This run uses the ASAP7 PDK with modified .lib files. The gates' delay, capacitance and power values were changed, so the results differ from those of the original ASAP7. The other PDK files (.lef, .gds, wire RC) are unchanged.

File: config.mk
export PLATFORM = asap7
export DESIGN_NAME = spike_readout_arbiter_flat
export DESIGN_NICKNAME = d
export VERILOG_FILES = /design/src/rtl/spike_readout_arbiter_if.sv /design/src/rtl/spike_readout_arbiter.sv /design/src/flat_wrapper.sv
export SDC_FILE = /design/constraint.sdc
export NUM_CORES = 1
export LEC_CHECK = 0
export BC_NLDM_LIB_FILES = /design/modified/asap7sc7p5t_AO_RVT_FF_nldm_211120.lib /design/modified/asap7sc7p5t_INVBUF_RVT_FF_nldm_220122.lib /design/modified/asap7sc7p5t_OA_RVT_FF_nldm_211120.lib /design/modified/asap7sc7p5t_SIMPLE_RVT_FF_nldm_211120.lib /design/modified/asap7sc7p5t_SEQ_RVT_FF_nldm_220123.lib
export BUFFER_PORTS_ARGS = -buffer_cell BUFx2_ASAP7_75t_R
export CAP_MARGIN = 20
export CORE_MARGIN = 2.5
export CORE_UTILIZATION = 47
export CORNER = BC
export DETAILED_ROUTE_END_ITERATION = 8
export PLACE_DENSITY_LB_ADDON = 0.25
export SLEW_MARGIN = 5
export SYNTH_ARGS = -nofsm -noshare
export SYNTH_HDL_FRONTEND = slang
export SYNTH_SLANG_ARGS = --single-unit
File: constraint.sdc
# times in ps, capacitances in fF
create_clock -name sys_if_clk -period 208 [get_ports sys_if_clk]
set_input_delay 41.6 -clock sys_if_clk [delete_from_list [all_inputs] [get_ports sys_if_clk]]
set_output_delay 41.6 -clock sys_if_clk [all_outputs]
set_load 3 [all_outputs]
File: src/rtl/spike_readout_arbiter_if.sv
// system_if: clock/reset bundle shared by the network blocks.
//   clk     - system clock, all state on the rising edge
//   reset_n - asynchronous active-low reset (release synchronised upstream)
//   nn      - consumer modport for network blocks (clk, reset_n as inputs)
interface system_if;
  logic clk;
  logic reset_n;

  modport nn (input clk, input reset_n);
endinterface

File: src/rtl/spike_readout_arbiter.sv
// spike_readout_arbiter: captures per-column spike events, arbitrates them
// round-robin into an output FIFO and presents them as a valid/ready stream.
// Collisions on a still-pending column and spikes against a full FIFO are
// counted in a saturating drop counter.
//
// Optional feature macro: SPIKE_READOUT_TIMESTAMP_EN
//   defined   - free-running timestamp, per-column latches, timestamp in FIFO
//   undefined - FIFO carries column only, out_timestamp tied to 0
//
// Ports:
//   sys_if        - system_if.nn, provides clk and async active-low reset_n
//   col_spike     - per-column one-cycle spike pulses
//   out_valid     - FIFO head valid
//   out_ready     - monitor accepts head
//   out_column    - column index of head event
//   out_timestamp - capture timestamp of head event
//   fifo_level    - FIFO occupancy
//   drop_count    - saturating count of lost events
module spike_readout_arbiter #(
  parameter int unsigned NUM_COLS   = 1,
  parameter int unsigned FIFO_DEPTH = 8,
  parameter int unsigned TS_WIDTH   = 16,
  parameter int unsigned DROP_W     = 8,
  localparam int unsigned COL_W     = (NUM_COLS > 1) ? $clog2(NUM_COLS) : 1,
  localparam int unsigned LVL_W     = $clog2(FIFO_DEPTH) + 1
) (
  system_if.nn                sys_if,
  input  logic [NUM_COLS-1:0] col_spike,
  output logic                out_valid,
  input  logic                out_ready,
  output logic [COL_W-1:0]    out_column,
  output logic [TS_WIDTH-1:0] out_timestamp,
  output logic [LVL_W-1:0]    fifo_level,
  output logic [DROP_W-1:0]   drop_count
);

  localparam int unsigned PTR_W = $clog2(FIFO_DEPTH);
  localparam int unsigned DN_W  = $clog2(NUM_COLS + 1);
  localparam int unsigned SUM_W = DROP_W + DN_W;
  localparam logic [COL_W-1:0] LAST_RST = COL_W'(NUM_COLS - 1);

  logic [NUM_COLS-1:0] pending_q, pending_d;
  logic [COL_W-1:0]    last_grant_q, last_grant_d;
  logic [DROP_W-1:0]   drop_d;
  logic [DN_W-1:0]     drop_n;
  logic [SUM_W-1:0]    drop_sum;
  logic [PTR_W-1:0]    wr_ptr_q, wr_ptr_d, rd_ptr_q, rd_ptr_d;
  logic [LVL_W-1:0]    level_pop, level_d;
  logic                out_valid_d;
  logic [COL_W-1:0]    head_col_d;
  logic [COL_W-1:0]    mem_col [FIFO_DEPTH];
  logic                grant_valid, push, pop;
  logic [COL_W-1:0]    grant_col;
`ifdef SPIKE_READOUT_TIMESTAMP_EN
  logic [TS_WIDTH-1:0] ts_q, ts_d;
  logic [TS_WIDTH-1:0] ts_latch_q [NUM_COLS];
  logic [TS_WIDTH-1:0] ts_latch_d [NUM_COLS];
  logic [TS_WIDTH-1:0] mem_ts [FIFO_DEPTH];
  logic [TS_WIDTH-1:0] head_ts_d;
`endif

  // Round-robin grant over registered pending, starting after last_grant;
  // gated by the registered level only (no credit for a same-cycle pop).
  always_comb begin
    int unsigned idx;
    grant_valid = 1'b0;
    grant_col   = '0;
    idx         = 0;
    for (int unsigned i = 1; i <= NUM_COLS; i++) begin
      idx = 32'(last_grant_q) + i;
      if (idx >= NUM_COLS) idx = idx - NUM_COLS;
      if (!grant_valid && pending_q[COL_W'(idx)] &&
          (fifo_level < LVL_W'(FIFO_DEPTH))) begin
        grant_valid = 1'b1;
        grant_col   = COL_W'(idx);
      end
    end
  end

  // Capture and collision: the granted column is cleared first, so a spike
  // on it re-arms pending with the fresh timestamp instead of dropping.
  always_comb begin
    pending_d    = pending_q;
    last_grant_d = grant_valid ? grant_col : last_grant_q;
    drop_n       = '0;
`ifdef SPIKE_READOUT_TIMESTAMP_EN
    ts_d       = ts_q + TS_WIDTH'(1);
    ts_latch_d = ts_latch_q;
`endif
    if (grant_valid) pending_d[grant_col] = 1'b0;
    for (int unsigned c = 0; c < NUM_COLS; c++) begin
      if (col_spike[COL_W'(c)]) begin
        if (pending_d[COL_W'(c)]) begin
          drop_n = drop_n + DN_W'(1);
        end else begin
          pending_d[COL_W'(c)] = 1'b1;
`ifdef SPIKE_READOUT_TIMESTAMP_EN
          ts_latch_d[COL_W'(c)] = ts_q;
`endif
        end
      end
    end
    drop_sum = SUM_W'(drop_count) + SUM_W'(drop_n);
    if (drop_sum > SUM_W'({DROP_W{1'b1}})) drop_d = '1;
    else                                    drop_d = drop_sum[DROP_W-1:0];
  end

  // FIFO bookkeeping; head registers are loaded with the next-cycle head,
  // bypassing the memory when the pushed entry becomes the head.
  always_comb begin
    push        = grant_valid;
    pop         = out_valid && out_ready;
    wr_ptr_d    = wr_ptr_q + PTR_W'(push);
    rd_ptr_d    = rd_ptr_q + PTR_W'(pop);
    level_pop   = fifo_level - LVL_W'(pop);
    level_d     = level_pop + LVL_W'(push);
    out_valid_d = (level_d != '0);
    head_col_d  = out_column;
`ifdef SPIKE_READOUT_TIMESTAMP_EN
    head_ts_d   = out_timestamp;
`endif
    if (push && (level_pop == '0)) begin
      head_col_d = grant_col;
`ifdef SPIKE_READOUT_TIMESTAMP_EN
      head_ts_d  = ts_latch_q[grant_col];
`endif
    end else if (level_d != '0) begin
      head_col_d = mem_col[rd_ptr_d];
`ifdef SPIKE_READOUT_TIMESTAMP_EN
      head_ts_d  = mem_ts[rd_ptr_d];
`endif
    end
  end

  // FIFO storage, written on push only.
  always_ff @(posedge sys_if.clk) begin
    if (push) begin
      mem_col[wr_ptr_q] <= grant_col;
`ifdef SPIKE_READOUT_TIMESTAMP_EN
      mem_ts[wr_ptr_q]  <= ts_latch_q[grant_col];
`endif
    end
  end

  // State registers.
  always_ff @(posedge sys_if.clk or negedge sys_if.reset_n) begin
    if (!sys_if.reset_n) begin
      pending_q    <= '0;
      last_grant_q <= LAST_RST;
      drop_count   <= '0;
      wr_ptr_q     <= '0;
      rd_ptr_q     <= '0;
      fifo_level   <= '0;
      out_valid    <= 1'b0;
      out_column   <= '0;
`ifdef SPIKE_READOUT_TIMESTAMP_EN
      ts_q          <= '0;
      ts_latch_q    <= '{default: '0};
      out_timestamp <= '0;
`endif
    end else begin
      pending_q    <= pending_d;
      last_grant_q <= last_grant_d;
      drop_count   <= drop_d;
      wr_ptr_q     <= wr_ptr_d;
      rd_ptr_q     <= rd_ptr_d;
      fifo_level   <= level_d;
      out_valid    <= out_valid_d;
      out_column   <= head_col_d;
`ifdef SPIKE_READOUT_TIMESTAMP_EN
      ts_q          <= ts_d;
      ts_latch_q    <= ts_latch_d;
      out_timestamp <= head_ts_d;
`endif
    end
  end

`ifndef SPIKE_READOUT_TIMESTAMP_EN
  assign out_timestamp = '0;
`endif

endmodule

File: src/flat_wrapper.sv
// flat-port wrapper written by rule: the top's interface ports become plain ports
module spike_readout_arbiter_flat 
#(
  parameter int unsigned NUM_COLS   = 1,
  parameter int unsigned FIFO_DEPTH = 8,
  parameter int unsigned TS_WIDTH   = 16,
  parameter int unsigned DROP_W     = 8,
  localparam int unsigned COL_W     = (NUM_COLS > 1) ? $clog2(NUM_COLS) : 1,
  localparam int unsigned LVL_W     = $clog2(FIFO_DEPTH) + 1
)
  (col_spike, out_valid, out_ready, out_column, out_timestamp, fifo_level, drop_count, sys_if_clk, sys_if_reset_n);
  system_if sys_if_i ();
  input  logic [NUM_COLS-1:0] col_spike;
  output logic out_valid;
  input  logic out_ready;
  output logic [COL_W-1:0] out_column;
  output logic [TS_WIDTH-1:0] out_timestamp;
  output logic [LVL_W-1:0] fifo_level;
  output logic [DROP_W-1:0] drop_count;
  input wire logic [$bits(sys_if_i.clk)-1:0] sys_if_clk;
  input wire logic [$bits(sys_if_i.reset_n)-1:0] sys_if_reset_n;
  assign sys_if_i.clk = sys_if_clk;
  assign sys_if_i.reset_n = sys_if_reset_n;
  spike_readout_arbiter #(.NUM_COLS(NUM_COLS), .FIFO_DEPTH(FIFO_DEPTH), .TS_WIDTH(TS_WIDTH), .DROP_W(DROP_W)) u_core (.sys_if(sys_if_i), .col_spike(col_spike), .out_valid(out_valid), .out_ready(out_ready), .out_column(out_column), .out_timestamp(out_timestamp), .fifo_level(fifo_level), .drop_count(drop_count));
endmodule
File: asap7_excerpts/config.mk
# Excerpt of asap7/config.mk
# A value set with ?= is a default, which the design's own settings replace.
export DONT_USE_CELLS          = *x1p*_ASAP7* *xp*_ASAP7*
export DONT_USE_CELLS          += SDF* ICG*
export MIN_ROUTING_LAYER       ?= M2
export MIN_CLK_ROUTING_LAYER   ?= M4
export MAX_ROUTING_LAYER       ?= M7
File: asap7_excerpts/tech.lef
# Excerpt of asap7/lef/asap7_tech_1x_201209.lef
LAYER M2
  TYPE ROUTING ;
  DIRECTION HORIZONTAL ;
  WIDTH 0.018 ;
  PITCH 0.045 0.036 ;
END M2
LAYER M3
  TYPE ROUTING ;
  DIRECTION VERTICAL ;
  PITCH 0.036 ;
  WIDTH 0.018 ;
END M3
LAYER M4
  TYPE ROUTING ;
  DIRECTION HORIZONTAL ;
  PITCH 0.048 ;
  WIDTH 0.024 ;
END M4
LAYER M5
  TYPE ROUTING ;
  DIRECTION VERTICAL ;
  PITCH 0.048 ;
  WIDTH 0.024 ;
END M5
LAYER M6
  TYPE ROUTING ;
  DIRECTION HORIZONTAL ;
  PITCH 0.064 ;
  WIDTH 0.032 ;
END M6
LAYER M7
  TYPE ROUTING ;
  DIRECTION VERTICAL ;
  PITCH 0.064 ;
  WIDTH 0.032 ;
  TYPE ROUTING ;
  DIRECTION VERTICAL ;
END M7
# Excerpt of asap7/lef/asap7sc7p5t_28_R_1x_220121a.lef
SITE asap7sc7p5t
  CLASS CORE ;
  SIZE 0.054 BY 0.270 ;
END asap7sc7p5t
File: asap7_excerpts/setRC.tcl
# Excerpt of asap7/setRC.tcl
# kohm/um and fF/um, for estimates until the routed wires are extracted.
set_layer_rc -layer M2 -resistance 4.62311E-02 -capacitance 1.84542E-01
set_layer_rc -layer M3 -resistance 3.63251E-02 -capacitance 1.53955E-01
set_layer_rc -layer M4 -resistance 2.03083E-02 -capacitance 1.89434E-01
set_layer_rc -layer M5 -resistance 1.93005E-02 -capacitance 1.71593E-01
set_layer_rc -layer M6 -resistance 1.18619E-02 -capacitance 1.76146E-01
set_layer_rc -layer M7 -resistance 1.25311E-02 -capacitance 1.47030E-01
set_wire_rc -signal -resistance 3.23151E-02 -capacitance 1.73323E-01
set_wire_rc -clock -resistance 5.13971E-02 -capacitance 1.44549E-01
File: asap7_excerpts/modified/cells.lib
/* modified .lib: these are not the original PDK's values */
/* Excerpt of the modified library that the flow read. Cells: for some kinds of gate, the type with
   the most total area after synthesis of the first run. It also covers part of the worst setup path
   after layout of the first run. Some of that path's arcs have their delay table, with only the
   index points near the path's slews and loads. Where several tables fit an arc's edges, the
   slowest sets its delay; tables that set no delay on this path are left out. Further tables are
   examples, with their first few index points only. All files have the units and conditions of the
   first. Everything else is left out. */
/* /design/modified/asap7sc7p5t_AO_RVT_FF_nldm_211120.lib (modified) */
library (asap7sc7p5t_AO_RVT_FF_nldm_211120) {
  delay_model : table_lookup;
  capacitive_load_unit (1,ff);
  leakage_power_unit : "1pW";
  time_unit : "1ps";
  voltage_unit : "1V";
  nom_voltage : 0.77;
  lu_table_template (delay_template_7x7_x1) {
    variable_1 : input_net_transition;
    variable_2 : total_output_net_capacitance;
  }
  cell (AO21x2_ASAP7_75t_R) {
    area : 0.10206;
    leakage_power () {
      value : 56.6035;
    }
    pin (Y) {
      direction : output;
      function : "(A1 * A2) + (B)";
      timing () {
        related_pin : "A2";
        timing_sense : positive_unate;
        timing_type : combinational;
        cell_fall (delay_template_7x7_x1) {
          index_1 ("20, 40");
          index_2 ("2.88, 5.76");
          values ( \
            "22.3694, 26.2623", \
            "26.9884, 30.9749" \
          );
        }
      }
      timing () {
        related_pin : "B";
        timing_sense : positive_unate;
        timing_type : combinational;
        when : "(!A1 * A2)";
        cell_rise (delay_template_7x7_x1) {
          index_1 ("5, 10, 20");
          index_2 ("1.44, 2.88");
          values ( \
            "11.2314, 13.3813", \
            "12.7263, 14.8745", \
            "15.1776, 17.352" \
          );
        }
      }
    }
    pin (A1) {
      direction : input;
      capacitance : 0.483315;
    }
    pin (A2) {
      direction : input;
      capacitance : 0.495735;
    }
    pin (B) {
      direction : input;
      capacitance : 0.495933;
    }
  }
}
/* /design/modified/asap7sc7p5t_INVBUF_RVT_FF_nldm_220122.lib (modified) */
library (asap7sc7p5t_INVBUF_RVT_FF_nldm_211120) {
  lu_table_template (delay_template_7x7_x1) {
    variable_1 : input_net_transition;
    variable_2 : total_output_net_capacitance;
  }
  power_lut_template (power_template_7x7_x1) {
    variable_1 : input_transition_time;
    variable_2 : total_output_net_capacitance;
  }
  cell (BUFx2_ASAP7_75t_R) {
    area : 0.0729;
    leakage_power () {
      value : 34.7914;
    }
    pin (Y) {
      direction : output;
      function : "A";
      timing () {
        related_pin : "A";
        timing_sense : positive_unate;
        timing_type : combinational;
        cell_rise (delay_template_7x7_x1) {
          index_1 ("5, 10, 20");
          index_2 ("1.44, 2.88");
          values ( \
            "9.36809, 11.0564", \
            "10.4938, 12.1778", \
            "12.4886, 14.1621" \
          );
        }
      }
    }
    pin (A) {
      direction : input;
      capacitance : 0.4097;
    }
  }
  cell (INVx1_ASAP7_75t_R) {
    area : 0.04374;
    leakage_power () {
      value : 17.9389;
    }
    pin (Y) {
      direction : output;
      function : "!A";
      timing () {
        related_pin : "A";
        timing_sense : negative_unate;
        timing_type : combinational;
        cell_rise (delay_template_7x7_x1) {
          index_1 ("5, 10, 20");
          index_2 ("0.72, 1.44");
          values ( \
            "4.89066, 6.75026", \
            "6.28242, 8.33379", \
            "8.25202, 10.9769" \
          );
        }
      }
      internal_power () {
        related_pin : "A";
        rise_power (power_template_7x7_x1) {
          index_1 ("5, 10");
          index_2 ("0.72, 1.44, 2.88");
          values ( \
            "0.281005, 0.289409, 0.296305", \
            "0.27056, 0.275618, 0.280737" \
          );
        }
      }
    }
    pin (A) {
      direction : input;
      capacitance : 0.519624;
    }
  }
}
/* /design/modified/asap7sc7p5t_OA_RVT_FF_nldm_211120.lib (modified) */
library (asap7sc7p5t_OA_RVT_FF_nldm_211120) {
  lu_table_template (delay_template_7x7_x1) {
    variable_1 : input_net_transition;
    variable_2 : total_output_net_capacitance;
  }
  cell (OA21x2_ASAP7_75t_R) {
    area : 0.10206;
    leakage_power () {
      value : 67.484;
    }
    pin (Y) {
      direction : output;
      function : "(A1 * B) + (A2 * B)";
      timing () {
        related_pin : "A1";
        timing_sense : positive_unate;
        timing_type : combinational;
        cell_rise (delay_template_7x7_x1) {
          index_1 ("5, 10");
          index_2 ("1.44, 2.88");
          values ( \
            "11.9929, 13.9333", \
            "13.1135, 15.0544" \
          );
        }
      }
    }
    pin (A1) {
      direction : input;
      capacitance : 0.562705;
    }
    pin (A2) {
      direction : input;
      capacitance : 0.590126;
    }
    pin (B) {
      direction : input;
      capacitance : 0.579052;
    }
  }
}
/* /design/modified/asap7sc7p5t_SIMPLE_RVT_FF_nldm_211120.lib (modified) */
library (asap7sc7p5t_SIMPLE_RVT_FF_nldm_250407) {
  lu_table_template (delay_template_7x7) {
    variable_1 : input_net_transition;
    variable_2 : total_output_net_capacitance;
  }
  power_lut_template (power_template_7x7) {
    variable_1 : input_transition_time;
    variable_2 : total_output_net_capacitance;
  }
  cell (AND4x1_ASAP7_75t_R) {
    area : 0.10206;
    cell_leakage_power : 40.7688;
    leakage_power () {
      value : 40.7688;
    }
    pin (Y) {
      direction : output;
      function : "(A * B * C * D)";
      timing () {
        related_pin : "A";
        timing_sense : positive_unate;
        timing_type : combinational;
        cell_rise (delay_template_7x7) {
          index_1 ("5, 10, 20");
          index_2 ("0.72, 1.44, 2.88");
          values ( \
            "10.6592, 12.275, 14.9873", \
            "11.3075, 12.9225, 15.628", \
            "12.7585, 14.3662, 17.0636" \
          );
        }
      }
    }
    pin (A) {
      direction : input;
      capacitance : 0.466889;
    }
    pin (B) {
      direction : input;
      capacitance : 0.43584;
    }
    pin (C) {
      direction : input;
      capacitance : 0.434599;
    }
    pin (D) {
      direction : input;
      capacitance : 0.44734;
    }
  }
  cell (NAND2x1_ASAP7_75t_R) {
    area : 0.08748;
    cell_leakage_power : 30.6696;
    leakage_power () {
      value : 30.6696;
    }
    pin (Y) {
      direction : output;
      function : "(!A) + (!B)";
      timing () {
        related_pin : "A";
        timing_sense : negative_unate;
        timing_type : combinational;
        cell_rise (delay_template_7x7) {
          index_1 ("5, 10");
          index_2 ("0.72, 1.44");
          values ( \
            "5.89375, 7.41547", \
            "7.13942, 8.67023" \
          );
        }
      }
    }
    pin (A) {
      direction : input;
      capacitance : 1.02503;
    }
    pin (B) {
      direction : input;
      capacitance : 1.02652;
    }
  }
  cell (NOR2x1_ASAP7_75t_R) {
    area : 0.08748;
    cell_leakage_power : 20.6428;
    leakage_power () {
      value : 20.6428;
    }
    pin (Y) {
      direction : output;
      function : "(!A * !B)";
    }
    pin (A) {
      direction : input;
      capacitance : 0.882446;
    }
    pin (B) {
      direction : input;
      capacitance : 0.894394;
    }
  }
  cell (NOR2x2_ASAP7_75t_R) {
    area : 0.1458;
    pin (Y) {
      direction : output;
      function : "(!A * !B)";
      timing () {
        related_pin : "B";
        timing_sense : negative_unate;
        timing_type : combinational;
        cell_rise (delay_template_7x7) {
          index_1 ("5, 10");
          index_2 ("2.88, 5.76");
          values ( \
            "4.76101, 7.00772", \
            "5.65191, 7.90842" \
          );
        }
      }
    }
    pin (A) {
      direction : input;
      capacitance : 1.70773;
    }
    pin (B) {
      direction : input;
      capacitance : 1.80353;
    }
  }
  cell (OR3x2_ASAP7_75t_R) {
    area : 0.10206;
    pin (Y) {
      direction : output;
      function : "(A) + (B) + (C)";
      timing () {
        related_pin : "C";
        timing_sense : positive_unate;
        timing_type : combinational;
        cell_fall (delay_template_7x7) {
          index_1 ("10, 20");
          index_2 ("2.88, 5.76");
          values ( \
            "16.9453, 19.774", \
            "17.9626, 20.7955" \
          );
        }
      }
    }
    pin (A) {
      direction : input;
      capacitance : 0.634934;
    }
    pin (B) {
      direction : input;
      capacitance : 0.59474;
    }
    pin (C) {
      direction : input;
      capacitance : 0.624106;
    }
  }
  cell (OR4x1_ASAP7_75t_R) {
    area : 0.10206;
    cell_leakage_power : 38.2425;
    leakage_power () {
      value : 38.2425;
    }
    pin (Y) {
      direction : output;
      function : "(A) + (B) + (C) + (D)";
    }
    pin (A) {
      direction : input;
      capacitance : 0.637222;
    }
    pin (B) {
      direction : input;
      capacitance : 0.595236;
    }
    pin (C) {
      direction : input;
      capacitance : 0.593964;
    }
    pin (D) {
      direction : input;
      capacitance : 0.61153;
    }
  }
  cell (OR4x2_ASAP7_75t_R) {
    area : 0.11664;
    pin (Y) {
      direction : output;
      function : "(A) + (B) + (C) + (D)";
      timing () {
        related_pin : "D";
        timing_sense : positive_unate;
        timing_type : combinational;
        cell_fall (delay_template_7x7) {
          index_1 ("10, 20");
          index_2 ("1.44, 2.88, 5.76");
          values ( \
            "19.4469, 21.4135, 24.5576", \
            "20.3268, 22.2925, 25.4388" \
          );
        }
      }
    }
    pin (A) {
      direction : input;
      capacitance : 0.637244;
    }
    pin (B) {
      direction : input;
      capacitance : 0.595551;
    }
    pin (C) {
      direction : input;
      capacitance : 0.593333;
    }
    pin (D) {
      direction : input;
      capacitance : 0.610824;
    }
  }
  cell (TIEHIx1_ASAP7_75t_R) {
    area : 0.04374;
    cell_leakage_power : 0.389181;
    leakage_power () {
      value : 0.389181;
    }
    pin (H) {
      direction : output;
      function : "1";
    }
  }
  cell (XNOR2x2_ASAP7_75t_R) {
    area : 0.16038;
    cell_leakage_power : 80.2698;
    leakage_power () {
      value : 80.2698;
    }
    pin (Y) {
      direction : output;
      function : "(A * B) + (!A * !B)";
      timing () {
        related_pin : "A";
        timing_sense : non_unate;
        timing_type : combinational;
        cell_rise (delay_template_7x7) {
          index_1 ("5, 10");
          index_2 ("1.44, 2.88, 5.76");
          values ( \
            "15.9662, 17.7121, 20.8466", \
            "16.8558, 18.6059, 21.7373" \
          );
        }
      }
      internal_power () {
        related_pin : "B";
        rise_power (power_template_7x7) {
          index_1 ("5, 10");
          index_2 ("1.44, 2.88, 5.76");
          values ( \
            "2.34471, 2.38171, 2.41311", \
            "2.32231, 2.35709, 2.39042" \
          );
        }
      }
    }
    pin (A) {
      direction : input;
      capacitance : 1.03895;
    }
    pin (B) {
      direction : input;
      capacitance : 0.973766;
    }
  }
}
/* /design/modified/asap7sc7p5t_SEQ_RVT_FF_nldm_220123.lib (modified) */
library (asap7sc7p5t_SEQ_RVT_FF_nldm_220123) {
  lu_table_template (delay_template_7x7) {
    variable_1 : input_net_transition;
    variable_2 : total_output_net_capacitance;
  }
  power_lut_template (passive_power_template_7x1) {
    variable_1 : input_transition_time;
  }
  cell (DFFASRHQNx1_ASAP7_75t_R) {
    area : 0.37908;
    leakage_power () {
      value : 148.723;
    }
    pin (QN) {
      direction : output;
      function : "IQN";
      timing () {
        related_pin : "CLK";
        timing_sense : non_unate;
        timing_type : rising_edge;
        cell_fall (delay_template_7x7) {
          index_1 ("10, 20");
          index_2 ("1.44, 2.88, 5.76");
          values ( \
            "34.4219, 39.6015, 47.4984", \
            "36.7146, 41.9013, 49.7986" \
          );
        }
      }
    }
    pin (CLK) {
      direction : input;
      capacitance : 0.452837;
      internal_power () {
        when : "(!D * !RESETN * !SETN * !QN)";
        rise_power (passive_power_template_7x1) {
          index_1 ("5, 10");
          values ( \
            "0.485025, 0.478007" \
          );
        }
      }
    }
    pin (D) {
      direction : input;
      capacitance : 0.561086;
    }
    pin (RESETN) {
      direction : input;
      capacitance : 0.722618;
    }
    pin (SETN) {
      direction : input;
      capacitance : 1.04801;
    }
    ff (IQN,IQNN) {
      clear : "!SETN";
      clocked_on : "CLK";
      next_state : "!D";
      preset : "!RESETN";
    }
  }
}
Results with the modified .lib:
# Word-level counts from Yosys, hierarchy flattened
# Memory sizes are Yosys's and may differ from the RTL's.
# Index checks and enable logic that the tools add are counted.
classes:
  n_addsub: 7
  order_cmp: 6
  mux: 14
  n_bitwise: 2
  n_reduce_logical: 7
ops:
  columns: ["cell", "n"]
  rows:
  - ["$mux W1", 13]
  - ["$add A8 B1 Y9", 1]
  - ["$gt A9 B8 Y1 const B", 1]
  - ["$mux W8", 1]
  - ["$add A3 B1 Y3", 2]
  - ["$add A4 B1 Y4", 1]
  - ["$logic_and A1 B1 Y1", 4]
  - ["$logic_not A4 Y1", 1]
  - ["$lt A4 B4 Y1 const B", 1]
  - ["$reduce_bool A4 Y1", 1]
  - ["$sub A4 B1 Y4", 1]
  - ["$add A1 B1 Y2 const B", 1]
  - ["$ge A2 B1 Y1 const B", 1]
  - ["$lt A1 B1 Y1 const B", 2]
  - ["$reduce_bool A2 Y1", 1]
  - ["$and A1 B1 Y1", 1]
  - ["$ge A1 B1 Y1 const B", 1]
  - ["$not A1 Y1", 1]
  - ["$sub A1 B1 Y1 const B", 1]
totals:
  reg_bits: 22
  ram_bits: 8
  input_bits: 4
  out_inout_bits: 30
  elab_cells: 45
  n_memories: 1
mem_list:
  columns: ["memory", "words", "width", "rd", "rd_clocked_by_memory_dff", "wr", "line", "text"]
  rows:
  - ["u_core.mem_col", 8, 1, 1, 0, 1, "spike_readout_arbiter.sv:51", "logic [COL_W-1:0] mem_col [FIFO_DEPTH];"]

# Logic depth before layout (Yosys ltp)
# Gate-level depths: netlist of the first run.
logic_depth:
  word_depth: 18
  depth_mapped: 7
  mapped_depth_nobuf: 6

# Least setup slack after synthesis of the first run
# OpenSTA, ideal clock, no wires.
synth_timing:
  path_type: "reg2reg"
  start: "register u_core.fifo_level[3]"
  end: "register u_core.drop_count[0]"
  arrival_ps: 136.3
  t_required_ps: 196.0
  setup_slack_ps: 59.7
  path_stages_with_launch: 8
  n_path_buf: 1
  synth_period_minus_slack_ps: 148.3
  path_cell_list: "DFFASRHQNx1 -> BUFx6f -> AO21x2 -> OR4x2 -> OR4x2 -> OR3x2 -> NOR2x2 -> AO21x2"
synth_between:
  elab_chain_len: 14
  elab_cells_between_ends: 16
synth_lines:
  columns: ["item", "line", "text"]
  rows:
  - ["from (decl)", "spike_readout_arbiter.sv:33", "output logic [LVL_W-1:0] fifo_level,"]
  - ["from (signal assigned)", "spike_readout_arbiter.sv:167", "fifo_level <= level_d;"]
  - ["$lt A4 B4 Y1 (*)", "spike_readout_arbiter.sv:73", "(fifo_level < LVL_W'(FIFO_DEPTH))) begin"]
  - ["$logic_and A1 B1 Y1 (*)", "spike_readout_arbiter.sv:72", "if (!grant_valid && pending_q[COL_W'(idx)] &&"]
  - ["$mux W1", "spike_readout_arbiter.sv:72", null]
  - ["$ge A1 B1 Y1 (implied by the code) / $lt A1 B1 Y1 (equally long branches)", "spike_readout_arbiter.sv:90", "if (grant_valid) pending_d[grant_col] = 1'b0;"]
  - ["$logic_and A1 B1 Y1 (implied by the code)", "spike_readout_arbiter.sv:90", null]
  - ["$mux W1 (implied by the code)", "spike_readout_arbiter.sv:90", null]
  - ["$not A1 Y1 (no line)", null, null]
  - ["$and A1 B1 Y1 (no line)", null, null]
  - ["$mux W1 (*)", "spike_readout_arbiter.sv:90", null]
  - ["$mux W1 (*)", "spike_readout_arbiter.sv:93", "if (pending_d[COL_W'(c)]) begin"]
  - ["$mux W1 (*)", "spike_readout_arbiter.sv:92", "if (col_spike[COL_W'(c)]) begin"]
  - ["$add A8 B1 Y9 (*)", "spike_readout_arbiter.sv:103", "drop_sum = SUM_W'(drop_count) + SUM_W'(drop_n);"]
  - ["$gt A9 B8 Y1", "spike_readout_arbiter.sv:104", "if (drop_sum > SUM_W'({DROP_W{1'b1}})) drop_d = '1;"]
  - ["$mux W8 (*)", "spike_readout_arbiter.sv:104", null]
  - ["named net u_core.drop_d[0]", "spike_readout_arbiter.sv:44", "logic [DROP_W-1:0] drop_d;"]
  - ["to (signal assigned)", "spike_readout_arbiter.sv:164", "drop_count <= drop_d;"]
  - ["to (decl)", "spike_readout_arbiter.sv:34", "output logic [DROP_W-1:0] drop_count"]
# Mark *: on every way through the listed nets, which the timed path passes. The rest lies on a longest branch.
# A chain may end at the register's enable or synchronous reset.

# Worst setup path after layout of the first run
# Same ends and word-level chain as after synthesis.

# The excerpt's cells in the synthesized netlist of the first run
synth_cell_usage:
  columns: ["lib_cell", "n", "area_um2"]
  rows:
  - ["DFFASRHQNx1", 22, 8.340]
  - ["INVx1", 34, 1.487]
  - ["XNOR2x2", 9, 1.443]
  - ["OA21x2", 14, 1.429]
  - ["BUFx2", 18, 1.312]
  - ["NAND2x1", 13, 1.137]
  - ["AND4x1", 7, 0.714]
  - ["AO21x2", 6, 0.612]
  - ["NOR2x1", 6, 0.525]
  - ["OR4x1", 5, 0.510]
  - ["OR4x2", 3, 0.350]
  - ["NOR2x2", 1, 0.146]
  - ["OR3x2", 1, 0.102]
  - ["TIEHIx1", 1, 0.044]
  - ["types not in the excerpt (17)", 46, 6.211]
  - ["all cells", 186, 24.363]

# Cell delays on the worst setup path of the routed design of the first run
# Extracted parasitics: loads include the wires, and delays are computed at the effective capacitance, not at the whole load.
layout_path_start:
  path_type: "reg2reg"
  launch_clock_arrival_ps: 24.3
layout_path_arcs:
  columns: ["lib_cell", "pins", "edge_in_out", "wire_delay_in_ps", "in_slew_ps", "load_fF", "cell_delay_ps"]
  rows:
  - ["DFFASRHQNx1", "CLK -> QN", "rise -> fall", 0.0, 14.7, 5.02, 46.4]
  - ["AO21x2", "A2 -> Y", "fall -> fall", 0.2, 32.0, 3.88, 26.2]
  - ["OR4x2", "D -> Y", "fall -> fall", 0.7, 14.6, 3.81, 22.6]
  - ["OR4x2", "D -> Y", "fall -> fall", 0.5, 11.6, 3.83, 22.4]
  - ["OR3x2", "C -> Y", "fall -> fall", 0.3, 11.6, 2.90, 17.1]
  - ["NOR2x2", "B -> Y", "fall -> rise", 0.2, 8.6, 2.92, 5.4]
  - ["AO21x2", "B -> Y", "rise -> rise", 0.3, 9.1, 0.68, 11.3]
layout_path_end:
  arrival_ps: 177.9
  t_required_ps: 223.3
  setup_slack_ps: 45.4

Results with the modified .lib:
==> results of run 1 <==
final cells by class:
cell class                 instances  area share (%)
multi-input combinational        101            38.5
clock inverter                     3           0.631
tap                               50            5.26
timing repair buffer              17            4.47
tie                               38            6.00
clock buffer                       5            1.32
sequential                        30            38.5
inverter                          34            5.37
power groups by stage:
stage	Sequential [mW]	Combinational [mW]	Clock, mW
final	0.663	0.759	0.119
after global routing	0.672	0.790	0.126
after CTS	0.663	0.763	0.120
after detailed placement	0.672	0.761	0
after global placement	0.671	0.758	0
after floorplan	0.641	0.709	0
worst max-delay path, delay by kind of cell, from the launching register on:
kind | cells | cell delay (ps)
AND/OR/NAND/NOR | 4 | 67
flip-flops | 1 | 46
AO/OA/AOI/OAI | 2 | 38
layout by cell type, fill, tap and decap left out:
master and instances:
AND4x2 1, XNOR2x2 9, OA21x2 14, OR2x4 1
AND3x1 8, AOI21x1 1, OR4x2 3, AO21x2 6
OAI21x1 2, AO21x1 6, XOR2x2 2, OR3x2 1
TIEHIx1 22, NAND2x1 13, AND4x1 7, TIELOx1 16
OR4x1 5, INVx3 1, AO22x1 1, NOR2x1 6
OR3x1 5, DFFHQNx1 8, NOR2x2 1, INVx2 1
DFFASRHQNx1 22, OA211x2 2, AND2x2 3, OR3x4 2
OA22x2 1, OR2x2 1, BUFx2 22, INVx1 35
registers in the layout, indices dropped and copies added, names as in the netlist:
| signal | count |
|---|---|
| u_core.pending_q | 1 |
| u_core.drop_count | 8 |
| u_core.last_grant_q | 1 |
| u_core.out_column | 1 |
| u_core.fifo_level | 4 |
| u_core.rd_ptr_q | 3 |
| u_core.out_valid | 1 |
| u_core.mem_col | 8 |
| u_core.wr_ptr_q | 3 |
metal layers:
metal / global-route usage (%) / vias to the layer above
M1: - / 631
M3: 6.96 / 83
M5: 1.17 / 0
M4: 2.71 / 22
M7: 0 / -
M6: 0 / 0
M2: 6.74 / 824
final timing paths:
| check | start | endpoint | cells past startpoint |
|---|---|---|---|
| max in group asynchronous | sys_if_reset_n | u_core.wr_ptr_q[2] | 1 |
| worst min-delay path | sys_if_reset_n | u_core.fifo_level[1] | 1 |
| worst max-delay path | u_core.fifo_level[3] | u_core.drop_count[0] | 6 |
| min in group sys_if_clk | col_spike | u_core.pending_q | 3 |
| worst max register to register | u_core.fifo_level[3] | u_core.drop_count[0] | 6 |
| worst min register to register | u_core.mem_col[5] | u_core.mem_col[5] | 2 |
metrics by stage:
stage	hold WS [ps]	area, um^2
5_1_grt	20.5	27.7
3_3_place_gp	34.1	27.2
2_1_floorplan	27.7	25.9
3_5_place_dp	34.0	27.2
6_report	20.6	27.7
4_1_cts	21.9	27.7
cell families after synthesis:
kind of cell / count (synthesis) / synth area share (%)
AO/OA/AOI/OAI: 33 / 14.1
XOR/XNOR: 11 / 7.24
buffers and inverters: 53 / 12.1
flip-flops: 30 / 43.8
other: 2 / 0.359
AND/OR/NAND/NOR: 57 / 22.4
==> results.cfg, run 1 <==
[outcome]
status = completed

[clock_network]
htreeDepth = 2
clock_sinks = 30
cts-root-buf = BUFx2
post_cts.resized_instances = 0
clk_path_buf_depth = 2
cts_tree = done
cts_setup_buffers = 0
worstSkewPairLatency_ps = 25
cts_hold_buffers = 0
path_clk_slew_ps = 15
cts_buffers = 5

[timing]
finalSetupTns_ps = 0
setup_violations = 0
min_period_ps = 163
post-route-period-util_pct = 78.2
hold_violations = 0
slew_violations = 0
fmax_ghz = 6.15
finalClockSkew_ps = 1.68
rsz0062_at_grt = false
worstMarginPinSlew_ps = 52.1
slew_headroom_pct = 83.7
fin_ws_ps = 45.4

[placed_design]
place_congestion = 0.530
place_inst = 270
pre_cts_ws_ps = 46.9
numPortBuffers = 17
dp_hpwl_um = 344

[yosys]
synth_seq_cells = 30
async_flop_share_pct = 73.3
yosys.area.top_type = DFFASRHQNx1
synth_top_area_share_pct = 34.2
netlist_area_um2 = 24.4
yosysWarnings = 1
synthTopCellsByCount = INVx1, DFFASRHQNx1, BUFx2, OA21x2, NAND2x1
synthDistinctLibCells = 31
synth.top_cells.by_area = DFFASRHQNx1, DFFHQNx1, INVx1
synth.most_common_cell = INVx1
synth_seq_area_share_pct = 43.8
syn_inst = 186
avgSynthCellArea_um2 = 0.131
synth-main-ff-cell = DFFASRHQNx1

[global_route]
grt_overflow = 0
grt_pass1_vias = 1485
track_usage_pct = 3.59
grt_pass1_wl_um = 703
grt_start_max_net_pins = 23

[worst_hold_path]
worstHoldPathType = in -> async

[pwr]
p_per_area_nw_per_um2 = 55600
vdd_drop_max_mv = 7.80
p_switching_mw = 0.421
p_sw_share_pct = 27.3
p_int_mw = 1.12
p_total_mw = 1.54
p_clk_share_pct = 7.7
power.leakage_nw = 8.67
seq_power_share_pct = 43.0
combPwrFrac_pct = 49.3

[worst_setup_path]
cp_cell_sequence = AO21x2 > OR4x2 > OR4x2 > OR3x2 > NOR2x2 > AO21x2
cp_max_fo = 7
critPathMaxStageDelay_ps = 46
critPathArrivalTime_ps = 178
critPathSlowestCell = DFFASRHQNx1
critPathCaptureType = flip-flop
required_ps = 223
critPathKind = reg -> reg
rrSetupSlack_ps = 45
cp-start-kind = flip-flop

[floorplanning]
dieArea_um2 = 149
row_count = 25
coreArea_um2 = 48.1
dieHeight_um = 12.2
pin_count = 34
initial_core_util_pct = 50.6
die_x_um = 12.2

[route]
viasPerCell = 5.61
drc = 0
first_iter_violations = 54
route.m3.wl_um = 206
top_layer = M5
wl_um = 430
wl_per_cell_um = 1.55
drtPass1Iterations = 2
num_vias = 1560
antenna_left = 0
wl_m2_um = 156
m4_length_um = 51

[run]
cap_violations = 0

[finish]
postLayoutCoreUtil_pct = 57.6
multi_input_area_um2 = 10.7
diodes = 0
nNetsFinal = 231
drive_gt1_share_pct = 31.1
nFillCells = 283
final_cells = 278
regArea_um2 = 10.7
areaGrowthSynthToFinish_pct = 13.8
Note: power is estimated with default switching activity, not from simulation.
==> inputs of run 2 (changes only) <==
Settings changed: ABC_AREA set to 1.
Clock period 208 ps to 170 ps, I/O delays scaled along.
Results with the modified .lib:
==> run 2 against run 1 <==
Compared with the run above: hold slack got worse by 5.8 ps; utilization fell by 2.7 points; die area rose by 12%; via count rose by 5.8%; fmax rose by 17%; critical path type unchanged; largest power group unchanged.
==> results.cfg, run 2 <==
[timing]
slew_violations = 0
finalClockSkew_ps = 1.93
post-route-period-util_pct = 81.8
slew_headroom_pct = 83.0
hold_ws_ps = 14.8
min_period_ps = 139
finalSetupTns_ps = 0
setup_violations = 0
fin_ws_ps = 30.9
rsz0062_at_grt = false
worstMarginPinSlew_ps = 54.3
hold_violations = 0
fmax_ghz = 7.19

[yosys]
yosysWarnings = 1
synth.top_cells.by_area = DFFASRHQNx1, NOR2x1, DFFHQNx1
avgSynthCellArea_um2 = 0.134
synth-main-ff-cell = DFFASRHQNx1
synth.most_common_cell = NOR2x1
yosys.area.top_type = DFFASRHQNx1
async_flop_share_pct = 73.3
synth_top_area_share_pct = 28.5
synth_seq_cells = 30
netlist_area_um2 = 29.3
syn_inst = 219
synthTopCellsByCount = NOR2x1, INVx1, DFFASRHQNx1, AND3x1, BUFx2
synthDistinctLibCells = 31
synth_seq_area_share_pct = 36.5

[finish]
layout_commonest_cell = NOR2x1
final_cells = 318
regArea_um2 = 10.7
postLayoutCoreUtil_pct = 55.0
areaGrowthSynthToFinish_pct = 11.2
final_cell_area_um2 = 32.5
nFillCells = 343
diodes = 0
top_regs = u_core.drop_count: 8 flops, u_core.mem_col: 8 flops, u_core.fifo_level: 4 flops
nNetsFinal = 265
drive_gt1_share_pct = 27.9
final_cell_mix = NOR2x1, INVx1, BUFx2, DFFASRHQNx1, TIEHIx1
multi_input_area_um2 = 14.5

[worst_setup_path]
timing.rr.end = u_core.out_column
rrSetupSlack_ps = 31
critPathKind = reg -> reg
required_ps = 183
cp_max_fo = 7
r2r_cells = 11
cp-start-kind = flip-flop
critPathArrivalTime_ps = 152
worstReg2RegStart = u_core.fifo_level[0]
critPathCaptureType = flip-flop

[global_route]
grt_pass1_wl_um = 770
grt_pass1_vias = 1604
track_usage_pct = 3.62
grt_start_max_net_pins = 23
grt_overflow = 0

[route]
drtPass1Iterations = 2
wl_um = 464
first_iter_violations = 24
wl_m2_um = 179
drc = 0
route.m3.wl_um = 219
antenna_left = 0
viasPerCell = 5.19
m4_length_um = 39
wl_per_cell_um = 1.46
num_vias = 1651

[pwr]
combPwrFrac_pct = 57.0
p_sw_share_pct = 32.7
seq_power_share_pct = 35.4
vdd_drop_max_mv = 9.39
p_per_area_nw_per_um2 = 65900
power.leakage_nw = 9.59
p_clk_share_pct = 7.6
p_switching_mw = 0.701
p_total_mw = 2.15
p_int_mw = 1.44

[clock_network]
cts_setup_buffers = 0
htreeDepth = 2
clk_path_buf_depth = 2
cts_tree = done
post_cts.resized_instances = 0
cts-root-buf = BUFx2
clock_sinks = 30
cts_hold_buffers = 0
worstSkewPairLatency_ps = 24
path_clk_slew_ps = 14
cts_buffers = 5

[floorplanning]
coreArea_um2 = 59.2
dieArea_um2 = 166
pin_count = 34
dieHeight_um = 12.9
initial_core_util_pct = 49.4
die_x_um = 12.9
row_count = 28

[run]
cap_violations = 0

[placed_design]
pre_cts_ws_ps = 34.7
dp_hpwl_um = 385
place_congestion = 0.562
numPortBuffers = 17
dpl_cell_area_um2 = 31.9
place_inst = 310

[worst_hold_path]
worstHoldPathType = in -> async

[outcome]
status = completed
-- run 2: changes by cell type in the layout (fill, tap and decap cells not counted), sizes merged, moves of 8 or more --
| cell | change |
|---|---|
| OA21 | -8 |
| AO21 | -10 |
| OR3 | -8 |
| AND3 | +9 |
| XNOR2 | -8 |
| NOR2 | +40 |
| NOR3 | +14 |
| OR4 | -8 |
-- run 2: worst max-delay path by stage --
stage | startpoint | to | slack (ps) | cells past startpoint
final | u_core.fifo_level[0] | u_core.out_column | 31 | 11
after global routing | u_core.fifo_level[0] | u_core.out_column | 25 | 11
after CTS | u_core.fifo_level[0] | u_core.out_column | 31 | 11
after detailed placement | u_core.fifo_level[0] | u_core.out_column | 35 | 11
after global placement | u_core.fifo_level[0] | u_core.out_column | 36 | 11
after floorplan | u_core.fifo_level[3] | u_core.out_column | 41 | 11
-- run 2: layer usage --
| metal | up-vias | part of all wire (%) | track usage (%) |
|---|---|---|---|
| M5 | 0 | 5.6 | 1.39 |
| M4 | 24 | 8.4 | 1.82 |
| M1 | 697 | - | - |
| M7 | - | 0 | 0 |
| M6 | 0 | 0 | 0 |
| M3 | 63 | 47 | 6.87 |
| M2 | 867 | 39 | 7.62 |
-- run 2: area by class of cell --
cell class / instances / area share [%]
clock buffer: 8 / 1.84
inverter: 38 / 6.23
multi-input combinational: 129 / 44.6
sequential: 30 / 32.8
tap: 56 / 5.02
tie: 38 / 5.11
timing repair buffer: 19 / 4.35
-- run 2: power groups by stage --
| stage | Clock, mW | Combinational [mW] | Sequential [mW] |
|---|---|---|---|
| floorplan | 0 | 1.17 | 0.746 |
| global placement | 0 | 1.23 | 0.769 |
| detailed placement | 0 | 1.23 | 0.771 |
| CTS | 0.166 | 1.24 | 0.760 |
| global route | 0.176 | 1.28 | 0.768 |
| finish | 0.162 | 1.22 | 0.759 |
-- run 2: cell families after synthesis --
group	after synthesis	share of synthesized area (%)
AOI/OAI and AO/OA	16	5.88
xor gates and xnor gates	9	4.98
buffers and inverters	58	13.6
DFF	30	36.5
other	2	0.299
and+or+nand+nor	104	38.8
-- run 2: critical path: stages (launching register included) --
cell and delay, ps:
DFFASRHQNx1 54, INVx8 10, NOR3x2 9, NOR2x1 5, NOR2x1 6, NAND2x1 8
NOR2x1 5, NOR2x1 7, NAND2x2 5, NOR2x2 5, NOR3x1 7, NOR2x2 4
